$ cat src/rtl/memory_arbiter_ctrl.sv
`default_nettype none
// +--------------------------------------------------------------------------+
// | Module      : memory_arbiter_ctrl                                        |
// | Description : Serialises instruction-fetch and data requests onto one    |
// |               single-ported RAM. Data wins arbitration unless the last   |
// |               grant was data and a fetch is waiting. Each access is      |
// |               held stable until ram_ready_i. A watchdog latches a        |
// |               sticky error if an access hangs.                           |
// | Ports       : clk_i/rst_i      clock, async active-high reset            |
// |               iren_i/iaddr_i   fetch request -> iload_o/ihit_o           |
// |               dren_i/dwen_i    data request (daddr_i/dstore_i)           |
// |                                -> dload_o/dhit_o                         |
// |               ram_*_o          registered RAM strobes/address/data       |
// |               ram_load_i       RAM read data                             |
// |               ram_ready_i      RAM access done this cycle                |
// |               err_o            sticky watchdog timeout                   |
// | Revision    : 1.0  initial release                                       |
// +--------------------------------------------------------------------------+
module memory_arbiter_ctrl #(
   parameter int ADDR_W  = 32,
   parameter int DATA_W  = 32,
   parameter int TIMEOUT = 255
) (
   input  logic              clk_i,
   input  logic              rst_i,
   input  logic              iren_i,
   input  logic [ADDR_W-1:0] iaddr_i,
   output logic [DATA_W-1:0] iload_o,
   output logic              ihit_o,
   input  logic              dren_i,
   input  logic              dwen_i,
   input  logic [ADDR_W-1:0] daddr_i,
   input  logic [DATA_W-1:0] dstore_i,
   output logic [DATA_W-1:0] dload_o,
   output logic              dhit_o,
   output logic              ram_ren_o,
   output logic              ram_wen_o,
   output logic [ADDR_W-1:0] ram_addr_o,
   output logic [DATA_W-1:0] ram_store_o,
   input  logic [DATA_W-1:0] ram_load_i,
   input  logic              ram_ready_i,
   output logic              err_o
);

   localparam logic [1:0] c_IDLE  = 2'd0;
   localparam logic [1:0] c_DATA  = 2'd1;
   localparam logic [1:0] c_INSTR = 2'd2;
   localparam logic [1:0] c_ERR   = 2'd3;

   // Counter must hold values up to TIMEOUT-1; keep at least one bit.
   localparam int            c_WD_W    = (TIMEOUT < 2) ? 1 : $clog2(TIMEOUT + 1);
   localparam logic [c_WD_W-1:0] c_WD_LAST = c_WD_W'((TIMEOUT == 0) ? 0 : TIMEOUT - 1);

   logic [1:0]        state_q, state_d;
   logic              ram_ren_q, ram_ren_d;
   logic              ram_wen_q, ram_wen_d;
   logic [ADDR_W-1:0] ram_addr_q, ram_addr_d;
   logic [DATA_W-1:0] ram_store_q, ram_store_d;
   logic              last_data_q, last_data_d;   // 1: last grant went to data
   logic [c_WD_W-1:0] wdog_q, wdog_d;
   logic              err_q, err_d;

   logic w_dreq;
   logic w_dhit;
   logic w_ihit;

   assign w_dreq = dren_i | dwen_i;

   // Hits need the request still asserted; a requester that withdrew
   // mid-access gets no strobe although the RAM access itself completes.
   assign w_dhit = (state_q == c_DATA)  && ram_ready_i && w_dreq;
   assign w_ihit = (state_q == c_INSTR) && ram_ready_i && iren_i;

   always_comb begin
      state_d     = state_q;
      ram_ren_d   = ram_ren_q;
      ram_wen_d   = ram_wen_q;
      ram_addr_d  = ram_addr_q;
      ram_store_d = ram_store_q;
      last_data_d = last_data_q;
      wdog_d      = wdog_q;
      err_d       = err_q;
      case (state_q)
         c_IDLE: begin
            wdog_d = '0;
            // Alternation: a waiting fetch beats data right after a data grant.
            if (w_dreq && !(last_data_q && iren_i)) begin
               state_d     = c_DATA;
               ram_ren_d   = ~dwen_i;   // read+write together is a write
               ram_wen_d   = dwen_i;
               ram_addr_d  = daddr_i;
               ram_store_d = dstore_i;
               last_data_d = 1'b1;
            end else if (iren_i) begin
               state_d     = c_INSTR;
               ram_ren_d   = 1'b1;
               ram_wen_d   = 1'b0;
               ram_addr_d  = iaddr_i;
               ram_store_d = '0;
               last_data_d = 1'b0;
            end
         end
         c_DATA, c_INSTR: begin
            if (ram_ready_i) begin
               state_d   = c_IDLE;
               ram_ren_d = 1'b0;
               ram_wen_d = 1'b0;
            end else if ((TIMEOUT != 0) && (wdog_q == c_WD_LAST)) begin
               state_d   = c_ERR;
               ram_ren_d = 1'b0;
               ram_wen_d = 1'b0;
               err_d     = 1'b1;
            end else if (TIMEOUT != 0) begin
               wdog_d = wdog_q + c_WD_W'(1);
            end
         end
         default: begin
            // Error state is terminal until reset.
            ram_ren_d = 1'b0;
            ram_wen_d = 1'b0;
            err_d     = 1'b1;
         end
      endcase
   end

   always_ff @(posedge clk_i or posedge rst_i) begin
      if (rst_i) begin
         state_q     <= c_IDLE;
         ram_ren_q   <= 1'b0;
         ram_wen_q   <= 1'b0;
         ram_addr_q  <= '0;
         ram_store_q <= '0;
         last_data_q <= 1'b0;
         wdog_q      <= '0;
         err_q       <= 1'b0;
      end else begin
         state_q     <= state_d;
         ram_ren_q   <= ram_ren_d;
         ram_wen_q   <= ram_wen_d;
         ram_addr_q  <= ram_addr_d;
         ram_store_q <= ram_store_d;
         last_data_q <= last_data_d;
         wdog_q      <= wdog_d;
         err_q       <= err_d;
      end
   end

   assign ihit_o      = w_ihit;
   assign dhit_o      = w_dhit;
   assign iload_o     = w_ihit ? ram_load_i : '0;
   assign dload_o     = (w_dhit && !ram_wen_q) ? ram_load_i : '0;
   assign ram_ren_o   = ram_ren_q;
   assign ram_wen_o   = ram_wen_q;
   assign ram_addr_o  = ram_addr_q;
   assign ram_store_o = ram_store_q;
   assign err_o       = err_q;

endmodule
`default_nettype wire
$ cat config.mk
export PLATFORM = ihp-sg13g2
export DESIGN_NAME = memory_arbiter_ctrl
export DESIGN_NICKNAME = d
export VERILOG_FILES = /design/src/rtl/memory_arbiter_ctrl.sv
export SDC_FILE = /design/constraint.sdc
export NUM_CORES = 1
export LEC_CHECK = 0
export ABC_AREA = 1
export BUFFER_PORTS_ARGS = -buffer_cell sg13g2_buf_2
export CORE_UTILIZATION = 26
export DETAILED_ROUTE_END_ITERATION = 8
export SLEW_MARGIN = 20
export SYNTH_ARGS = -nofsm -noshare
export SYNTH_HDL_FRONTEND = slang
export SYNTH_SLANG_ARGS = --single-unit
$ cat constraint.sdc
create_clock -name clk_i -period 2.5 [get_ports clk_i]
set_clock_uncertainty 0.2 [all_clocks]
set_input_delay 0.125 -clock clk_i [delete_from_list [all_inputs] [get_ports clk_i]]
set_output_delay 0.125 -clock clk_i [all_outputs]
set_load 0.03 [all_outputs]
* Word-level counts from Yosys, hierarchy flattened *
Index checks and enable logic that the tools add are counted.

word-level totals
  register bits = 78
  word-level logic and storage cells = 64

operators by class
  eq/ne operators = 8
  reductions and logical operators = 18
  multiplexer cells = 26
  add/subtract/negate cells = 1
  bitwise gates (word level) = 3

operators by type and width
  cell                                                              number
  32-bit 2-to-1 mux                                                 6
  8-bit 2-to-1 mux                                                  2
  8-bit case mux with 2 select lines                                1
  1-bit 2-to-1 mux                                                  9
  3-bit AND reduction                                               3
  8-bit by 1-bit adder with 8-bit output (second input constant)    1
  8-bit == test (second input constant)                             1
  2-bit 2-to-1 mux                                                  4
  1-bit logical AND                                                 7
  2-bit inequality test (second input constant)                     3
  3-bit inequality test (second input constant)                     2
  1-bit case mux with 2 select lines                                3
  2-bit case mux with 2 select lines                                1
  2-bit AND reduction                                               2
  2-bit nonzero test                                                2
  2-bit by 1-bit == test with 1-bit output (second input constant)  1
  2-bit == test (second input constant)                             1
  1-bit zero test                                                   2
  2-bit zero test                                                   1
  1-bit inverter                                                    2
  2-bit OR reduction                                                1
  1-bit bitwise OR                                                  1

* Longest topological paths before layout *
Gate-level depths: netlist of the first run.

  word-level depth = 5
  mapped depth = 8

* Worst setup path before layout of the first run *
No wires, ideal clock.

  path type = flip-flop to output port
  start = reg state_q[0]
  end = out dload_o[10]
  stages on the path, launching flop included = 7
  arrival = 1354 ps
  path slack = 821 ps
  buffers on the path = 2
  path through = dfrbpq_1 -> inv_1 -> nor4_1 -> nand2b_1 -> buf_1 -> buf_1 -> nor2_1

on the way
  longest elaborated chain between the ends = 5

ends and longest elaborated chain
  element                                   RTL line  text
  start, declared                           54        logic [1:0] state_q, state_d;
  start signal, assigned                    128       state_q <= c_IDLE;
  start signal, assigned                    137       state_q <= state_d;
  2-bit by 1-bit == test with 1-bit output  71        assign w_dhit = (state_q == c_DATA) && ram_ready_i && w_dreq;
  1-bit logical AND (2 in series)           71
  net dhit_o                                35        output logic dhit_o,
  1-bit logical AND                         151       assign dload_o = (w_dhit && !ram_wen_q) ? ram_load_i : '0;
  32-bit 2-to-1 mux                         151
  end, declared                             34        output logic [DATA_W-1:0] dload_o,

The timed path passes the listed nets, and every way through them passes these cells.

* Worst setup path after layout of the first run *
  start = in dwen_i
  end = reg ram_addr_q[5] (netlist: ram_addr_o[5])

on the way
  longest elaborated chain between the ends = 4
  elaborated cells on any way between the ends = 5
  classes of those cells = mux: 1; bitwise: 1; reduce/logical: 3

ends and longest elaborated chain
  element                               RTL line  text
  start, declared                       31        input logic dwen_i,
  1-bit bitwise OR *                    67        assign w_dreq = dren_i | dwen_i;
  1-bit logical AND *                   87        if (w_dreq && !(last_data_q && iren_i)) begin
  2-bit nonzero test (no source line)   --
  2-bit AND reduction (no source line)  --
  end signal, assigned                  140       ram_addr_q <= ram_addr_d;
  end, declared                         57        logic [ADDR_W-1:0] ram_addr_q, ram_addr_d;

Mark *: on every way between the ends. The rest lies on a longest branch, timed or not.
A chain may end at the register's enable or synchronous reset.

==> results of run 1 <==
## registers in the layout, indices dropped and copies added, names as in the netlist
name,count
ram_ren_o,1
ram_wen_o,1
last_data_q,1
ram_addr_o,32
ram_store_o,32
err_o,1
wdog_q,8
state_q,2
## per-stage QoR
stage | util | hold slack, ns | cells | setup slack (ns)
floorplan | - | 0.03311 | 526 | 0.6126
global placement | 0.3629 | 0.07807 | 818 | 0.8692
detailed placement | 0.3629 | 0.08281 | 818 | 0.8649
CTS | 0.4525 | 0.09164 | 939 | 0.4292
global route | 0.4525 | 0.1062 | 939 | 0.2340
finish | 0.4525 | 0.08741 | 939 | 0.3512
## where the power goes
part / internal (uW) / switching (uW) / total, uW
Clock: 958 / 411 / 1370
Sequential: 1750 / 28.6 / 1780
Combinational: 241 / 224 / 465
Total: 2950 / 664 / 3610
## worst min-delay path, stage by stage, from the launching register on
cell and delay, ns:
dfrbpq_1 0.18, nand2_1 0.04, o21ai_1 0.04
## how the worst max path moves through the flow
stage	cells after the start	start	to	slack (ns)
after floorplan	1	rst_i	err_o	0.61
after global placement	9	dwen_i	ram_addr_o[30]	0.87
after detailed placement	9	dwen_i	ram_addr_o[12]	0.86
after CTS	11	dwen_i	ram_addr_o[12]	0.43
after global routing	11	dwen_i	ram_addr_o[24]	0.23
final	11	dwen_i	ram_addr_o[5]	0.35
## kinds of logic after synthesis
group                  Yosys count  synth area share
XOR/XNOR                         2          0.004009
AO/OA/AOI/OAI                  112            0.1489
flip-flops                      78            0.5276
buffers and inverters          144            0.1188
AND/OR/NAND/NOR                190            0.2007
## area by class of cell
type | count | share of cell area
clock buffer | 17 | 0.06117
clock inverter | 2 | 0.0008886
inverter | 117 | 0.05228
multi-input combinational | 304 | 0.2091
sequential | 78 | 0.3119
timing repair buffer | 421 | 0.3646
## synthesized netlist by cell type
cell      count
inv_1       115
nand2_1      87
dfrbpq_1     78
nor2_1       72
a21oi_1      41
o21ai_1      38
a22oi_1      32
buf_1        20
nand3_1      14
buf_2         5
nand2_2       4
nor2b_1       4
nand2b_1      3
buf_4         2
inv_2         2
nor3_1        2
xnor2_1       2
a21oi_2       1
nand3b_1      1
nand4_1       1
nor2b_2       1
nor4_1        1
## routing by layer
| metal | vias to the layer above | part of all wire | routed length (um) |
|---|---|---|---|
| Metal1 | 2517 | - | - |
| Metal2 | 2231 | 0.50 | 12350 |
| Metal3 | 96 | 0.47 | 11560 |
| Metal4 | 0 | 0.026 | 650 |
| Metal5 | - | 0 | 0 |
==> qor.csv, run 1 <==
metric;value;unit
Metal2 Usage GRT;0.1891;
WL per Instance;26.15;um
first-pass GRT wire length;36.48;mm
measured slew at the worst slew-check pin;0.2501;ns
Total Routed Length;24.56;mm
clock latency on the worst-skew pair;0.29;ns
hold endpoint;ram_ren_o;
area of the multi-input gates;0.002562;sq mm
Placement Cell Area;0.009825;sq mm
synthesis-to-finish area growth;69.14;%
reg2reg path depth;10;
CP Launch Type;input port;
cell area after synthesis;0.007243;sq mm
RSZ-0062 raised after global routing;false;
CTS tree;done;
Reg area;0.003821;sq mm
FMAX;465.4;MHz
Reg2Reg Launch Point;last_data_q;
Die Ht;201.9;um
post-CTS setup buffers;0;
PD cells;295.1;mW/mm^2
Max-cap violations;0;
Synth Area per Inst;13.77;sq um
first-pass detailed-route iteration total;4;
vias in the first global route;5072;
core box area;0.02707;sq mm
commonest cells after routing, fill and taps aside;buf_2 (268), inv_1 (117), dlygate4sd3_1 (102);
GR peak layer;Metal2;
Iteration-0 DRC Markers;266;
post-synth net total;660;
failing checks;max-fanout violations;
classification of the worst-slack hold path;flip-flop to flip-flop;
max-fanout violation count;1;
Sink Count;78;
H-tree depth;4;
Finished Cell Area;0.01225;sq mm
critical path data required time;2.47;ns
Slowest cell on crit path;dlygate4sd3_1;
hold path start;ram_ren_o;
flops & latches, synth;78;
initial antenna violation count;0;
WHS Path Cells;2;
Crit path arrival time;2.12;ns
CP max stage delay;0.41;ns
Metal4 Usage GRT;0.001190;
# DRC;0;
Pleak;1.029;uW
post-DR vias/cell;5.159;
# hold bufs at CTS;102;
gr ovfl total;0;
max_slew headroom;0.9003;
Final nets;1073;
antenna cells;0;
R2R Setup Slk;0.50;ns
worst setup path class;input port to flip-flop;
FILL cells;1645;
Final setup viols;0;
maximum root-to-sink buffer count;2;
I/O pin cnt;267;
PostCTS Resize Cnt;0;
top cell type's share of synthesized area;0.5276;
share of layout cells above drive strength 1;0.3120;
Worst Path Buf+Inv;7;
Crit path max-delay family;buffers and inverters;
initial core utilization;0.2675;
CTS Buf Count;17;
n_taps;0;
worst-path cell chain;dlygate4sd3_1 -> buf_2 -> nor2_1 -> a21oi_2 -> inv_2 -> buf_1 -> buf_1 -> buf_1 -> a21oi_1 -> a22oi_1 -> dlygate4sd3_1;
Synth warnings;1;
GRT Overall Usage;0.07920;
dpl hpwl;18.65;mm
Post-Synthesis Cells;526;
post-route ant nets;0;
die width;201.9;um
final critical-path share of the clock period;0.8595;
post-synthesis cell type count;22;
crit end category;flip-flop;
Final Max Tran Viols;0;
Metal3 Use GR;0.1324;
Fin. Hold Viols;0;
total power;3615;uW
Worst-path clk slew;0.03;ns
Placer Congestion;0.6155;
root buffer cell;buf_8;
final setup TNS;0;ns
largest cells by area after synthesis;dfrbpq_1 (53%), nand2_1 (8.7%), inv_1 (8.6%);
CP max FO;8;
Cell Rows;43;
outcome;complete, but fails checks;
post-synth top area cell;dfrbpq_1;
commonest non-fill, non-tap cell in the layout;buf_2;
Seq/Total Area, Yosys;0.5276;
most used cell, CP;buf_1;
peak supply drop;8.272;mV
Port Buffers;266;
Worst R2R End;ram_addr_o[5];
post-layout minimum cycle time;2.149;ns
Vias;4844;
pin count of the biggest net entering global routing;17;
Die ar.;0.04077;sq mm
Note: power is estimated with default switching activity, not from simulation.
==> run 2: changes to the inputs <==
- CORE_MARGIN: default -> 22
- CTS_BUF_LIST: default -> sg13g2_buf_8
==> run 2 against run 1 <==
  * Clock power decreased by 40%
  * Non-clock buffer count decreased by 5
  * Die area increased by 9.1%
  * Routed wire length increased by 0.49%
  * The run still ends with max-fanout violations unresolved
  * Register-to-register slack got worse by 0.12 ns
  * First-iteration DRC count increased by 8.6%
  * Highest routed layer is now Metal5
  * Sequential power about the same
  * Worst hold slack got worse by 0.065 ns
==> qor.csv, run 2 (synthesis gave the netlist of run 1 again) <==
metric;value;unit;change
outcome;complete, but fails checks;;
failing checks;max-fanout violations;;
first-pass detailed-route iteration total;4;;unchanged
max-fanout violation count;1;;unchanged
Crit. path cell count;11;;unchanged
core box area;0.02707;sq mm;unchanged
post-route ant nets;0;;unchanged
vias in the first global route;4801;;-5.3%
antenna cells;0;;unchanged
CP Launch Type;input port;;
Final Max Tran Viols;0;;unchanged
CP max stage delay;0.39;ns;-0.02 ns
I/O pin cnt;267;;unchanged
Reg2Reg Launch Point;last_data_q;;
DP Cell Count;817;;-0.12%
post-DR vias/cell;5.100;;-1.1%
Final nets;1068;;-0.47%
Metal3 routed WL;11.55;mm;about the same
root buffer cell;buf_8;;
dpl hpwl;19.37;mm;+3.9%
WL per Instance;26.42;um;+1.0%
PostCTS Resize Cnt;0;;unchanged
die width;210.9;um;+4.5%
WHS;0.02280;ns;-0.06461 ns
GRT Overall Usage;0.07288;;-0.006322
WHS Path Cells;6;;+4
post-layout minimum cycle time;2.313;ns;+0.1641 ns
pin count of the biggest net entering global routing;17;;unchanged
Iteration-0 DRC Markers;289;;+8.6%
critical path data required time;2.41;ns;-0.06 ns
maximum root-to-sink buffer count;2;;unchanged
final critical-path share of the clock period;0.9252;;+0.06565
peak supply drop;4.768;mV;-42%
final setup TNS;0;ns;unchanged
FMAX;432.4;MHz;-7.1%
measured slew at the worst slew-check pin;0.2928;ns;+0.04270 ns
Metal2 Usage GRT;0.1773;;-0.01182
Final setup viols;0;;unchanged
Fin. Hold Viols;0;;unchanged
worst setup path class;input port to flip-flop;;
Placement Cell Area;0.009818;sq mm;about the same
synthesis-to-finish area growth;63.33;%;
Metal2 Routed Length;12.24;mm;-0.87%
Crit path arrival time;2.22;ns;+0.10 ns
Pleak;1.044;uW;+1.4%
CTS tree;done;;
Crit path max-delay family;buffers and inverters;;
max_slew headroom;0.8832;;-0.01703
n_taps;0;;unchanged
initial core utilization;0.2675;;unchanged
commonest cells after routing, fill and taps aside;buf_2 (268), inv_1 (117), dlygate4sd3_1 (98);;
commonest non-fill, non-tap cell in the layout;buf_2;;
most used cell, CP;buf_1;;
Metal4 Usage GRT;0.001393;;+0.0002028
Worst-path clk slew;0.03;ns;about the same
Sink Count;78;;unchanged
Port Buffers;266;;unchanged
Slowest cell on crit path;dlygate4sd3_1;;
Worst Path Buf+Inv;7;;unchanged
share of layout cells above drive strength 1;0.3137;;+0.001670
gr ovfl total;0;;unchanged
PD cells;258.6;mW/mm^2;-12%
classification of the worst-slack hold path;input port to flip-flop;;
final cell count without fillers;934;;-0.53%
reg2reg path depth;10;;unchanged
# DRC;0;;unchanged
Placer Congestion;0.6478;;+5.2%
crit end category;flip-flop;;
GR peak layer;Metal2;;
Die ar.;0.04448;sq mm;+9.1%
FILL cells;1659;;+0.85%
Die Ht;210.9;um;+4.5%
Finished Cell Area;0.01183;sq mm;-3.4%
CTS Buf Count;17;;unchanged
hold path start;iren_i;;
worst-path cell chain;dlygate4sd3_1 -> buf_2 -> nor2_1 -> nor2_1 -> buf_1 -> buf_1 -> buf_1 -> buf_1 -> nand2_1 -> a22oi_1 -> dlygate4sd3_1;;
Metal3 Use GR;0.1191;;-0.01325
crit path from;dwen_i;;
initial antenna violation count;0;;unchanged
Max-cap violations;0;;unchanged
Vias;4763;;-1.7%
Total Routed Length;24.68;mm;+0.49%
Metal4 WL post-DR;885;um;+36%
H-tree depth;4;;unchanged
first-pass GRT wire length;35.77;mm;-1.9%
clock latency on the worst-skew pair;0.22;ns;-0.07 ns
CP max FO;8;;unchanged
RSZ-0062 raised after global routing;false;;
Cell Rows;43;;unchanged
run 2: cell types whose count changed in the layout (fill, tap and decap cells not counted):
cell	delta
dlygate4sd3_1	-4
buf_8	+16
buf_1	-1
buf_16	-16
run 2: path summary, 6_finish.rpt:
kind                                         to  slack [ns]
worst max register to register   ram_addr_o[18]        0.38
worst min-delay path                  ram_wen_o        0.02
worst max-delay path             ram_addr_o[18]        0.19
max in group asynchronous             wdog_q[7]        1.48
min in group asynchronous        ram_addr_o[15]        0.05
worst min register to register  ram_store_o[30]        0.09
run 2: per-stage QoR:
stage / setup WS (ns) / power (uW) / util
6_report: 0.1871 / 3059 / 0.4370
5_1_grt: 0.01232 / 3161 / 0.4370
4_1_cts: 0.1871 / 3077 / 0.4370
3_5_place_dp: 0.6636 / 2127 / 0.3626
3_3_place_gp: 0.7007 / 2124 / 0.3626
2_1_floorplan: 0.6126 / 1956 / -
run 2: layer usage:
layer   share of wire  up-vias
Metal2           0.50     2120
Metal5       0.000041        -
Metal3           0.47      132
Metal1              -     2509
Metal4          0.036        2
run 2: report_power, final:
part / internal (uW) / switching [uW] / total (uW)
Combinational: 237 / 220 / 457
Clock: 496 / 327 / 825
Sequential: 1750 / 27.2 / 1780
run 2: area by class of cell:
class	instances	area (sq um)	area share
clock inverters	2	10.89	0.0009202
multi-input cells	304	2562	0.2166
repair buffers	416	4394	0.3715
flip-flops and latches	78	3821	0.3230
clock buffers	17	401.0	0.03390
inverters	117	640.5	0.05414
run 2: timing repair:
action	in CTS	in global routing
hold buffers	98	0
endpoints found under the hold margin	67	0
setup buffers	0	0
run 2: worst register-to-register path, stage delays in order, from the launching register on:
cell	delay, ns
dfrbpq_1	0.17
nand2_1	0.04
inv_1	0.04
nor2_1	0.24
buf_1	0.20
buf_1	0.18
buf_1	0.18
buf_1	0.19
nand2_1	0.08
a22oi_1	0.09
dlygate4sd3_1	0.39
==> run 3: changes to the inputs <==
- CORE_MARGIN: 22 -> 25
==> run 3 against run 2 <==
  * The flow still finishes with violations (max-fanout violations)
  * Via count rose by 2.0%
  * Combinational power is 1% higher
  * Sequential share of layout area is 0.064 points lower
  * Critical endpoint is now ram_addr_o[5]
==> qor.csv, run 3 (synthesis gave the netlist of run 1 again) <==
metric;value;unit;change
outcome;complete, but fails checks;;
failing checks;max-fanout violations;;
final cell count without fillers;937;;+0.32%
H-tree depth;4;;unchanged
max-fanout violation count;1;;unchanged
commonest non-fill, non-tap cell in the layout;buf_2;;
# DRC;0;;unchanged
max_slew headroom;0.9035;;+0.02026
Placer Congestion;0.6169;;-4.8%
GRT Overall Usage;0.07275;;-0.0001242
final setup TNS;0;ns;unchanged
reg2reg path depth;10;;unchanged
hold path start;ram_ready_i;;
CTS Buf Count;17;;unchanged
Cell Rows;43;;unchanged
n_taps;0;;unchanged
Fin. Hold Viols;0;;unchanged
DP Cell Count;820;;+0.37%
initial antenna violation count;0;;unchanged
most used cell, CP;buf_1;;
core box area;0.02699;sq mm;-0.29%
Final setup viols;0;;unchanged
Die Ht;216.9;um;+2.8%
CP max FO;7;;-1
antenna cells;0;;unchanged
Reg2Reg Launch Point;state_q[1];;
clock latency on the worst-skew pair;0.23;ns;about the same
PD cells;259.0;mW/mm^2;+0.16%
Die ar.;0.04705;sq mm;+5.8%
peak supply drop;3.927;mV;-18%
final critical-path share of the clock period;0.9070;;-0.01816
Top Layer Used;Metal4;;
first-pass detailed-route iteration total;4;;unchanged
maximum root-to-sink buffer count;2;;unchanged
Metal3 routed WL;12.48;mm;+8.1%
Final nets;1071;;+0.28%
Slowest cell on crit path;dlygate4sd3_1;;
crit end category;flip-flop;;
Worst-path clk slew;0.03;ns;about the same
Crit path arrival time;2.18;ns;-0.04 ns
WL per Instance;27.88;um;+5.5%
gr ovfl total;0;;unchanged
classification of the worst-slack hold path;input port to flip-flop;;
Iteration-0 DRC Markers;350;;+21%
critical path data required time;2.41;ns;about the same
Total Routed Length;26.12;mm;+5.9%
hold endpoint;err_o;;
Max-cap violations;0;;unchanged
WHS;0.02197;ns;-0.0008310 ns
root buffer cell;buf_8;;
die width;216.9;um;+2.8%
Port Buffers;266;;unchanged
first-pass GRT wire length;37.93;mm;+6.0%
Placement Cell Area;0.009838;sq mm;+0.20%
Finished Cell Area;0.01185;sq mm;+0.20%
FILL cells;1645;;-0.84%
Pleak;1.039;uW;-0.46%
dpl hpwl;20.34;mm;+5.0%
Vias;4856;;+2.0%
share of layout cells above drive strength 1;0.3127;;-0.001004
I/O pin cnt;267;;unchanged
worst-path cell chain;dlygate4sd3_1 -> buf_2 -> nor2_1 -> nor2_2 -> inv_1 -> buf_1 -> buf_1 -> buf_1 -> a21oi_1 -> a22oi_1 -> dlygate4sd3_1;;
pin count of the biggest net entering global routing;17;;unchanged
vias in the first global route;4993;;+4.0%
Final Max Tran Viols;0;;unchanged
R2R Setup Slk;0.54;ns;+0.16 ns
FMAX;441.0;MHz;+2.0%
CTS tree;done;;
Metal2 Routed Length;12.97;mm;+6.0%
post-layout minimum cycle time;2.267;ns;-0.04540 ns
commonest cells after routing, fill and taps aside;buf_2 (267), inv_1 (117), dlygate4sd3_1 (98);;
post-route ant nets;0;;unchanged
WHS Path Cells;4;;-2
Sink Count;78;;unchanged
synthesis-to-finish area growth;63.65;%;
CP max stage delay;0.39;ns;about the same
Metal4 WL post-DR;669;um;-24%
measured slew at the worst slew-check pin;0.2420;ns;-0.05081 ns
initial core utilization;0.2683;;+0.0007732
CP Launch Type;input port;;
Worst R2R End;ram_addr_o[18];;
RSZ-0062 raised after global routing;false;;
worst setup path class;input port to flip-flop;;
post-DR vias/cell;5.182;;+1.6%
-- run 3: cell count changes in the layout (fill, tap and decap cells not counted), sizes merged --
| cell | change |
|---|---|
| buf | +3 |
-- run 3: area by class of cell --
| cell class | instances | area (sq um) | area share |
|---|---|---|---|
| Clock buffer | 17 | 401.0 | 0.03383 |
| Clock inverter | 2 | 10.89 | 0.0009184 |
| Inverter | 117 | 640.5 | 0.05403 |
| Multi-Input combinational cell | 304 | 2566 | 0.2164 |
| Sequential cell | 78 | 3821 | 0.3224 |
| Timing Repair Buffer | 419 | 4414 | 0.3724 |
-- run 3: where the power goes --
group	total [uW]	internal, uW	switching [uW]
Clock	830	497	333
Combinational	463	238	225
Sequential	1780	1750	26.8
-- run 3: what timing repair did --
action	CTS	global route
hold buffers	98	0
setup endpoints to repair	0	1
setup buffers	0	0
gates resized for setup	0	1
hold endpoints to repair	66	0
-- run 3: worst max-delay path by stage --
stage	start	to	slack, ns	depth (start not counted)
3_3_place_gp	dwen_i	ram_addr_o[13]	0.81	9
5_1_grt	dwen_i	ram_addr_o[5]	0.05	11
2_1_floorplan	rst_i	err_o	0.61	1
3_5_place_dp	dwen_i	ram_addr_o[3]	0.74	9
4_1_cts	dwen_i	ram_addr_o[6]	0.22	11
6_report	dwen_i	ram_addr_o[5]	0.23	11
-- run 3: per-stage QoR --
step                      setup WS, ns  total power (uW)  utilization
after detailed placement        0.7362              2131       0.3644
after global routing           0.05179              3178       0.4391
after global placement          0.8063              2128       0.3644
final                           0.2325              3070       0.4391
after floorplan                 0.6126              1956            -
after CTS                       0.2241              3087       0.4390
-- run 3: layer usage --
| metal | GRT usage | vias up |
|---|---|---|
| Metal2 | 0.1764 | 2231 |
| Metal5 | 0 | - |
| Metal3 | 0.1203 | 109 |
| Metal1 | - | 2516 |
| Metal4 | 0 | 0 |
-- run 3: worst max-delay path: cells and delay by family --
family | cells | cell delay (ns)
buffers and inverters | 7 | 1.53
and+or+nand+nor | 2 | 0.32
AOI/OAI and AO/OA | 2 | 0.19
